--- src/rtl/branch_redirect_controller.sv ---
// Sequences EX-stage branch/jump redirects into fetch: captures the target,
// holds pc_sel through fetch stalls, then squashes wrong-path IF/ID, ID/EX.
//
// Ports:
//   CLK, RESET        clock, synchronous active-high reset
//   ex_valid          EX holds a real instruction
//   take_in           branch taken / jump
//   target_in         redirect target
//   fetch_stall       PC update blocked this cycle
//   pc_sel            PC loads pc_target instead of PC+4
//   pc_target         registered redirect target
//   flush_if_id       squash IF/ID
//   flush_id_ex       squash ID/EX
//   redirect_busy     controller not idle
//   misalign_err      one-cycle pulse on an unaligned taken target
//   redirect_count    completed redirects, saturating
module branch_redirect_controller #(
    parameter int unsigned ADDR_WIDTH   = 32,
    parameter int unsigned FLUSH_CYCLES = 2,
    parameter int unsigned CNT_WIDTH    = 16
) (
    input  logic                  CLK,
    input  logic                  RESET,
    input  logic                  ex_valid,
    input  logic                  take_in,
    input  logic [ADDR_WIDTH-1:0] target_in,
    input  logic                  fetch_stall,
    output logic                  pc_sel,
    output logic [ADDR_WIDTH-1:0] pc_target,
    output logic                  flush_if_id,
    output logic                  flush_id_ex,
    output logic                  redirect_busy,
    output logic                  misalign_err,
    output logic [CNT_WIDTH-1:0]  redirect_count
);

    localparam logic [1:0] IDLE     = 2'd0;
    localparam logic [1:0] REDIRECT = 2'd1;
    localparam logic [1:0] FLUSH    = 2'd2;

    // Cycles still to flush after the completing REDIRECT cycle.
    localparam logic [3:0] FLUSH_LOAD = 4'(FLUSH_CYCLES - 1);

    logic [1:0] state;
    logic [3:0] flush_cnt;
    logic       accept;
    logic       aligned;
    logic       cnt_full;

    assign accept   = ex_valid & take_in;
    assign aligned  = (target_in[1:0] == 2'b00);
    assign cnt_full = &redirect_count;

    always_ff @(posedge CLK) begin
        if (RESET) begin
            state          <= IDLE;
            pc_target      <= '0;
            flush_cnt      <= '0;
            misalign_err   <= 1'b0;
            redirect_count <= '0;
        end else begin
            misalign_err <= 1'b0;
            unique case (state)
                IDLE: begin
                    if (accept) begin
                        if (aligned) begin
                            pc_target <= target_in;
                            state     <= REDIRECT;
                        end else begin
                            misalign_err <= 1'b1;
                        end
                    end
                end
                REDIRECT: begin
                    // The redirect only lands once fetch can take the new PC.
                    if (!fetch_stall) begin
                        if (!cnt_full) begin
                            redirect_count <= redirect_count + 1'b1;
                        end
                        flush_cnt <= FLUSH_LOAD;
                        state     <= (FLUSH_CYCLES == 1) ? IDLE : FLUSH;
                    end
                end
                FLUSH: begin
                    flush_cnt <= flush_cnt - 1'b1;
                    if (flush_cnt == 4'd1) begin
                        state <= IDLE;
                    end
                end
                default: begin
                    state <= IDLE;
                end
            endcase
        end
    end

    // Moore decode of registered state only.
    always_comb begin
        pc_sel        = 1'b0;
        flush_if_id   = 1'b0;
        flush_id_ex   = 1'b0;
        redirect_busy = 1'b0;
        unique case (1'b1)
            (state == REDIRECT): begin
                pc_sel        = 1'b1;
                flush_if_id   = 1'b1;
                flush_id_ex   = 1'b1;
                redirect_busy = 1'b1;
            end
            (state == FLUSH): begin
                flush_if_id   = 1'b1;
                flush_id_ex   = 1'b1;
                redirect_busy = 1'b1;
            end
            default: begin
                pc_sel = 1'b0;
            end
        endcase
    end

endmodule
--- config.mk ---
export PLATFORM = ihp-sg13g2
export DESIGN_NAME = branch_redirect_controller
export DESIGN_NICKNAME = d
export VERILOG_FILES = /design/src/rtl/branch_redirect_controller.sv
export SDC_FILE = /design/constraint.sdc
export NUM_CORES = 1
export LEC_CHECK = 0
export BUFFER_PORTS_ARGS = -buffer_cell sg13g2_buf_2
export CAP_MARGIN = 0
export CORE_MARGIN = 35
export CORE_UTILIZATION = 52
export DETAILED_ROUTE_END_ITERATION = 10
export PLACE_DENSITY = 0.81
export SYNTH_ARGS = -nofsm -noshare
export SYNTH_HDL_FRONTEND = slang
export SYNTH_SLANG_ARGS = --single-unit
--- constraint.sdc ---
create_clock -name CLK -period 1.4 [get_ports CLK]
set_clock_uncertainty 0.05 [all_clocks]
set_input_delay 0.28 -clock CLK [delete_from_list [all_inputs] [get_ports CLK]]
set_output_delay 0.28 -clock CLK [all_outputs]
set_load 0.005 [all_outputs]
==> flow_summary.ini, run 1 <==
[status]
status = completed

[synth]
ys_types = 24
yosys.area.top_type = dfrbpq_1
avgSynthCellArea_um2 = 16.4
synth_comb_area_leader = simple AND/OR/NAND/NOR gates
synth_xor_area_share_pct = 0
mappedNetlistArea_um2 = 4690
syn-instance-count = 286
yosysTopAreaCellShare_pct = 57.4
ys.warnings.count = 1
synth_compound_area_share_pct = 11.8
synthSimpleGateAreaFrac_pct = 24.4
muxShareOfSynthArea_pct = 1.93
synth_area_leaders = dfrbpq_1 57%, nand2_1 11%, a21oi_1 8.5%
ys_seq_elements = 55
ys_seq_area_share_pct = 57.4

[drt]
drtAntennaViolNets = 0
vias_per_cell = 5.22
remaining_drc_errors = 0
routed_wl_mm = 11.2
num_vias = 2346
wire_per_inst_um = 25.0
drt_iter0_drc = 207
firstDrtPassIters = 4

[cts]
clock-sinks = 55
clk_pin_slew_ps = 50
worstSkewPairLatency_ps = 230
cts_setup_buffers = 0
cts-buffers-inserted = 9
clockBufferDepth = 2
cts-root-buf = buf_4
ctsResizeCount = 0
cts_tree = built
cts-htree-levels = 3
hold_buffers = 0

[timing]
setup_viol = 0
finalCritPeriodShare_pct = 90.8
max_freq_ghz = 0.787
min_period_ps = 1270
final_max_slew_viol_count = 0
hold_viol_final = 0
slew_headroom_pct = 87.3
worst_pin_slew_ps = 317
finalSetupTns_ps = 0
rsz0062_at_grt = false
fanout_violations = 0

[placed_design]
io_buffers = 89
dp_hpwl_mm = 9.47
routabilityCongestion = 0.562

[final_layout]
final_util_pct = 71.3
n_antenna_cell = 0
final_cell_mix = 92 x buf_2, 68 x nand2_1, 55 x dfrbpq_1, 55 x tiehi, 44 x a21oi_1
final_nets = 487
drive_gt1_share_pct = 23.8
area_growth_pct = 30.4
final_common_cell = buf_2

[critical_path]
crit_required_ps = 1070
cp-start-kind = flip-flop
crit_fanout = 6
critPathArrivalTime_ps = 940
timing.rr.end = redirect_count[8]
r2r_slack_ps = 140
path_class = flip-flop to primary output
r2r_start = state[1]
cp-end-kind = primary output
startpoint = state[0]
reg2reg_depth = 6

[power_and_ir_drop]
p_per_area_nw_per_um2 = 464
pwr-share-comb_pct = 4.8
p_int_mw = 2.44
switchingPower_mw = 0.399
seqPwrFrac_pct = 75.8
leakagePower_nw = 179
vdd_drop_max_v = 0.00557
clock_power_share_pct = 19.4
p_sw_share_pct = 14.0

[hold_path]
worstHoldStart = target_in[19]
holdPathStages = 3
hold_path_class = primary input to flip-flop
min_to = pc_target[19]

[floorplan]
fp.dieW_um = 165
tap_cells = 0
fp-row-count = 24
dieHeight_um = 165
initial_utilization_pct = 54.7
die_area_um2 = 27200
io_pins = 90
core_um2 = 8580

[global_routing]
antenna_found_initial = 0
grt_pass1_wl_mm = 16.3
grt_pass1_vias = 2292
track_usage_pct = 5.48
grt_max_degree = 9
overflow = 0

[run]
drv_cap = 0
==> power groups by stage <==
stage	sequential, mW	clock, mW	combinational [mW]
floorplan	2.18	0	0.0615
global placement	2.18	0	0.131
detailed placement	2.18	0	0.134
CTS	2.15	0.573	0.134
global route	2.15	0.626	0.152
finish	2.15	0.551	0.136
==> synth_stat cells <==
cell type	number
tiehi	1
mux2_1	5
a221oi_1	3
and3_1	2
a21oi_1	44
nor2_1	16
and4_1	2
nor3_2	2
nand2b_1	3
dfrbpq_1	55
nor3_1	10
nand3b_1	2
nand4_1	7
nand3_1	4
and2_1	4
nor2b_1	7
nand2_1	68
nand2b_2	1
nor4_1	7
buf_1	16
a21o_1	1
o21ai_1	11
inv_1	14
inv_2	1
==> sequential cells by signal, summed over array words and instances, names as in the netlist <==
name and flops:
pc_target 32, redirect_count 16, flush_cnt 4, state 2, misalign_err 1
==> worst max-delay path, stage by stage, from the launching register on <==
cell and delay (ps):
dfrbpq_1 210, buf_1 150, inv_1 100, nand2_1 60, nand2_1 90, buf_2 100
==> worst max-delay path by stage <==
stage | endpoint | cells after the start
after global routing | flush_id_ex | 5
after detailed placement | redirect_count[8] | 5
after floorplan | redirect_count[10] | 4
after global placement | pc_target[23] | 6
after CTS | redirect_count[8] | 5
final | flush_id_ex | 5
==> per-stage QoR <==
stage               setup WS [ps]  instances  area [um^2]  hold slack, ps  power [mW]
global placement              124        436         5950             216        2.31
global route                 10.8        449         6120             150        2.93
CTS                          71.5        446         6080             159        2.86
floorplan                     211        340         5080             213        2.24
detailed placement           60.4        436         5950             232        2.32
finish                        129        449         6120             169        2.84
==> per-layer routing <==
metal	wire, um	track usage [%]	part of all wire [%]	up-vias
Metal2	5860	13.5	52	1030
Metal5	0	0	0	-
Metal3	5210	8.89	46	33
Metal4	165	0	1.5	0
Metal1	-	-	-	1283
==> cell families (layout without fill, tap and decap cells) <==
logic type      Yosys count  count (layout)
buf+inv                  31             140
other cells               1              55
compound gates           59              59
mux                       5               5
flops                    55              55
simple gates            135             135
==> area by class of cell <==
type / instances / area (um^2)
timing repair buffer: 115 / 1020
inverter: 15 / 83.5
clock buffer: 9 / 131
fill: 423 / 2460
clock inverter: 1 / 5.44
tie: 55 / 399
multi-input combinational: 199 / 1790
sequential: 55 / 2690
No activity file was read; power rests on OpenSTA's default activity.
==> run 2, diff against run 1 <==
REMOVE_ABC_BUFFERS = 1   (was unset)
==> run 2 against run 1 <==
Net effect:
- utilization is 0.68 points higher
- power is 0.82% higher
- worst hold slack worse by 4.7 ps
- sequential cell count stayed put
- combinational power is 7% higher
- sequential share of layout area is 0.41 points lower
- via count is 2.9% higher
- final cell count is 0.22% higher
- clock power is 3% higher
- critical endpoint is now redirect_busy
- largest cell class unchanged
==> flow_summary.ini, run 2 (same netlist as run 1, synthesis figures left out) <==
[status]
status = completed

[timing]
max_freq_ghz = 0.796
slew_headroom_pct = 87.0
worst_pin_slew_ps = 325
fanout_violations = 0
final_max_slew_viol_count = 0
min_period_ps = 1260
setup_viol = 0
finalSetupTns_ps = 0
timing.hold.ws_ps = 164
finalCritPeriodShare_pct = 89.8
rsz0062_at_grt = false
fin_ws_ps = 143
hold_viol_final = 0

[placed_design]
dpl_worst_slack_ps = 140
dp_hpwl_mm = 9.55
io_buffers = 89
placed_cell_area_um2 = 6040
routabilityCongestion = 0.573

[global_routing]
overflow = 0
grt_max_degree = 9
grt_pass1_vias = 2408
track_usage_pct = 5.56
grt_pass1_wl_mm = 16.3
antenna_found_initial = 0

[critical_path]
path_class = flip-flop to primary output
r2r_slack_ps = 150
cp_num_buf_inv = 3
crit_slowest_cell = dfrbpq_1
crit_cells = 5
slowest_delay_ps = 210
path_delay_family = buffers and inverters
cp_cell_sequence = buf_1 > inv_2 > nand2_1 > nand2_1 > buf_2
startpoint = state[0]
crit_fanout = 6
crit_path_frequent_cell = nand2_1
r2r_start = redirect_count[8]
critPathArrivalTime_ps = 930
cp-start-kind = flip-flop
crit_required_ps = 1070
timing.rr.end = redirect_count[3]
reg2reg_depth = 4
cp-end-kind = primary output
critPathCapture = redirect_busy

[power_and_ir_drop]
clock_power_share_pct = 19.8
switchingPower_mw = 0.416
p_per_area_nw_per_um2 = 464
vdd_drop_max_v = 0.00477
pwr-share-comb_pct = 5.1
power.total_mw = 2.86
p_sw_share_pct = 14.5
seqPwrFrac_pct = 75.2
p_int_mw = 2.45
leakagePower_nw = 179

[final_layout]
largest_register = pc_target
area_growth_pct = 31.7
drive_gt1_share_pct = 24.2
final_cell_mix = 91 x buf_2, 68 x nand2_1, 55 x dfrbpq_1, 55 x tiehi, 44 x a21oi_1
multiInputGateArea_um2 = 1790
final_nets = 488
reg_top3 = pc_target: 32 flops, redirect_count: 16 flops, flush_cnt: 4 flops
final_common_cell = buf_2
final_area_um2 = 6180
largest_reg_flops = 32
seqCellArea_um2 = 2690
n_antenna_cell = 0
fillers = 424

[floorplan]
initial_utilization_pct = 54.7
fp.dieW_um = 165
die_area_um2 = 27200
core_um2 = 8580
tap_cells = 0
fp-row-count = 24
dieHeight_um = 165
io_pins = 90

[cts]
clockBufferDepth = 2
cts-htree-levels = 3
worstSkewPairLatency_ps = 230
hold_buffers = 0
cts-buffers-inserted = 9
clk_pin_slew_ps = 50
cts_tree = built
clock-sinks = 55
cts-root-buf = buf_4

[hold_path]
hold_path_class = primary input to flip-flop

[drt]
routed-wl-metal4_um = 255
drt_iter0_drc = 147
routed_wl_mm = 11.3
wire_per_inst_um = 25.2
wl_metal2_mm = 5.64
routed-wl-metal3_mm = 5.42
firstDrtPassIters = 4
vias_per_cell = 5.36
remaining_drc_errors = 0
drtAntennaViolNets = 0
num_vias = 2414

[run]
drv_cap = 0
-- run 2: changes by cell type in the layout (fill, tap and decap cells not counted) --
cell   before  now
inv_1      15   14
inv_2       1    2
buf_4      11    9
buf_2      92   91
buf_8       0    4
-- run 2: area by class of cell --
cell class	instances	share of cell area, %
sequential	55	43.6
multi-input combinational	199	29.0
timing repair buffer	116	17.4
tie	55	6.46
clock buffer	9	2.12
inverter	15	1.38
clock inverter	1	0.0881
-- run 2: how the worst min path moves through the flow --
| stage | from | to | slack, ps | depth (start not counted) |
|---|---|---|---|---|
| floorplan | pc_target[0] | pc_target[0] | 210 | 1 |
| global placement | pc_target[0] | pc_target[0] | 210 | 1 |
| detailed placement | pc_target[0] | pc_target[0] | 220 | 1 |
| CTS | target_in[19] | pc_target[19] | 150 | 3 |
| global route | target_in[12] | pc_target[12] | 140 | 3 |
| finish | target_in[19] | pc_target[19] | 160 | 3 |
-- run 2: worst register-to-register path, delay by kind of cell (launching register included) --
kind            cells  stage delay, ps
compound gates      1             190
flops               1             250
simple gates        3             640
-- run 2: power by group through the flow --
stage,Clock (mW),Combinational [mW],Sequential [mW]
final,0.566,0.145,2.15
after CTS,0.577,0.144,2.15
after global placement,0,0.141,2.18
after detailed placement,0,0.143,2.18
after global routing,0.634,0.162,2.15
after floorplan,0,0.0475,2.18
-- run 2: routing by layer --
| layer | share of wire [%] | vias to the layer above | GRT usage [%] |
|---|---|---|---|
| Metal3 | 48 | 56 | 9.39 |
| Metal5 | 0.097 | - | 0 |
| Metal1 | - | 1281 | - |
| Metal4 | 2.3 | 6 | 0 |
| Metal2 | 50 | 1071 | 13.2 |
-- run 2: timing repair --
item                       4_1_cts  5_1_grt
setup endpoints to repair        0        3
resized for setup                0        1
setup buffers                    0        0
-- run 2: per-stage QoR --
stage               cells  util [%]
floorplan             324         -
global placement      440      70.4
detailed placement    440      70.4
CTS                   450      72.0
global route          450      72.0
finish                450      72.0
==> run 3, diff against run 2 <==
clock period = 1.3 ns   (was 1.4 ns; I/O delays follow)
==> run 3 against run 2 <==
Net effect:
- routed wire length is 0.36% lower
- first-iteration DRC count decreased by 8.2%
- non-clock buffer count up 10
- critical path type is now flip-flop to flip-flop
- combinational power rose by 5%
- critical endpoint is now redirect_count[14]
- clock-buffer cell count did not move
- critical path depth stayed put
==> flow_summary.ini, run 3 (same netlist as run 1, synthesis figures left out) <==
[global_routing]
track_usage_pct = 5.47
grt_max_degree = 9
grt_pass1_wl_mm = 16.2
overflow = 0
grt_pass1_vias = 2385
antenna_found_initial = 0

[power_and_ir_drop]
p_per_area_nw_per_um2 = 495
leakagePower_nw = 173
vdd_drop_max_v = 0.00857

[drt]
routed_wl_mm = 11.3
routed-wl-metal3_mm = 5.36
remaining_drc_errors = 0
firstDrtPassIters = 4
num_vias = 2422
drtAntennaViolNets = 0
wl_metal2_mm = 5.57
routed-wl-metal4_um = 347
wire_per_inst_um = 24.5
vias_per_cell = 5.27
drt_iter0_drc = 135

[floorplan]
dieHeight_um = 165
initial_utilization_pct = 54.7
die_area_um2 = 27200
fp.dieW_um = 165
io_pins = 90
core_um2 = 8580
fp-row-count = 24
tap_cells = 0

[critical_path]
slowest_delay_ps = 220
cp_cell_sequence = nand4_1 > buf_1 > nor3_2 > nand4_1 > a221oi_1
cp-start-kind = flip-flop
crit_path_frequent_cell = nand4_1
crit_slowest_cell = dfrbpq_1
critPathArrivalTime_ps = 1280
crit_required_ps = 1330
crit_fanout = 6
path_class = flip-flop to flip-flop
cp-end-kind = flip-flop

[final_layout]
final_common_cell = buf_2
multiInputGateArea_um2 = 1790
fillers = 424
largest_reg_flops = 32
final_cell_mix = 94 x buf_2, 68 x nand2_1, 55 x dfrbpq_1, 55 x tiehi, 44 x a21oi_1
n_antenna_cell = 0
final_nets = 498
final_area_um2 = 6200
reg_top3 = pc_target: 32 flops, redirect_count: 16 flops, flush_cnt: 4 flops
area_growth_pct = 32.2
largest_register = pc_target
drive_gt1_share_pct = 23.9
seqCellArea_um2 = 2690

[cts]
cts_tree = built
cts-root-buf = buf_4
cts-htree-levels = 3
clk_pin_slew_ps = 50
hold_buffers = 0
cts-buffers-inserted = 9
clockBufferDepth = 2
clock-sinks = 55
worstSkewPairLatency_ps = 230

[placed_design]
placed_cell_area_um2 = 6050
dpl_worst_slack_ps = 45.0
routabilityCongestion = 0.578
dp_hpwl_mm = 9.60
io_buffers = 89

[timing]
setup_viol = 0
hold_viol_final = 0
rsz0062_at_grt = true
fin_ws_ps = 55.5
slew_headroom_pct = 87.8
fanout_violations = 0
final_max_slew_viol_count = 0
worst_pin_slew_ps = 307
min_period_ps = 1240
finalCritPeriodShare_pct = 95.7
max_freq_ghz = 0.804
timing.hold.ws_ps = 142

[status]
status = completed

[run]
drv_cap = 0

[hold_path]
hold_path_class = primary input to flip-flop
==> run 3: changes by cell type in the layout (fill, tap and decap cells not counted), sizes merged <==
cell / previous run / this run
buf: 125 / 135
==> run 3: final cells by class <==
class	count	share of cell area, %
timing repair buffer	126	17.6
multi-input combinational	199	28.9
tie	55	6.44
inverter	15	1.38
clock buffer	9	2.11
sequential	55	43.5
clock inverter	1	0.0878
==> run 3: repair_timing <==
item / CTS / global route
setup endpoints to repair: 0 / 8
resized for setup: 0 / 3
setup buffers: 0 / 1
==> run 3: metrics by stage <==
stage	TNS, ps	cells	utilization, %	power (mW)
after floorplan	-7640	324	-	2.40
after global placement	0	449	70.5	2.50
after detailed placement	0	449	70.5	2.50
after CTS	0	459	72.1	3.09
after global routing	-35.1	460	72.3	3.16
final	0	460	72.3	3.07
==> run 3: power by group <==
part | switching (mW) | internal [mW]
clock network | 0.341 | 0.258
registers | 0.00806 | 2.31
logic | 0.0879 | 0.0642
total | 0.437 | 2.63
==> run 3: critical path: cells and delay by family, from the launching register on <==
family,cells,cell delay [ps]
simple gates,3,500
buf+inv,1,120
flops,1,220
compound gates,1,200
==> run 3: routing by layer <==
| metal | global-route usage, % | vias to the layer above | part of all wire (%) |
|---|---|---|---|
| Metal1 | - | 1304 | - |
| Metal2 | 13.2 | 1050 | 49 |
| Metal3 | 9.12 | 68 | 48 |
| Metal4 | 0 | 0 | 3.1 |
| Metal5 | 0 | - | 0 |
==> run 3: path summary, 6_finish.rpt <==
| kind | to | startpoint | slack [ps] | depth (start not counted) |
|---|---|---|---|---|
| hold reg to reg | pc_target[1] | pc_target[1] | 220 | 1 |
| hold / removal | pc_target[3] | target_in[3] | 140 | 3 |
| setup / recovery | redirect_count[14] | redirect_count[2] | 60 | 5 |
| setup reg to reg | redirect_count[14] | redirect_count[2] | 60 | 5 |
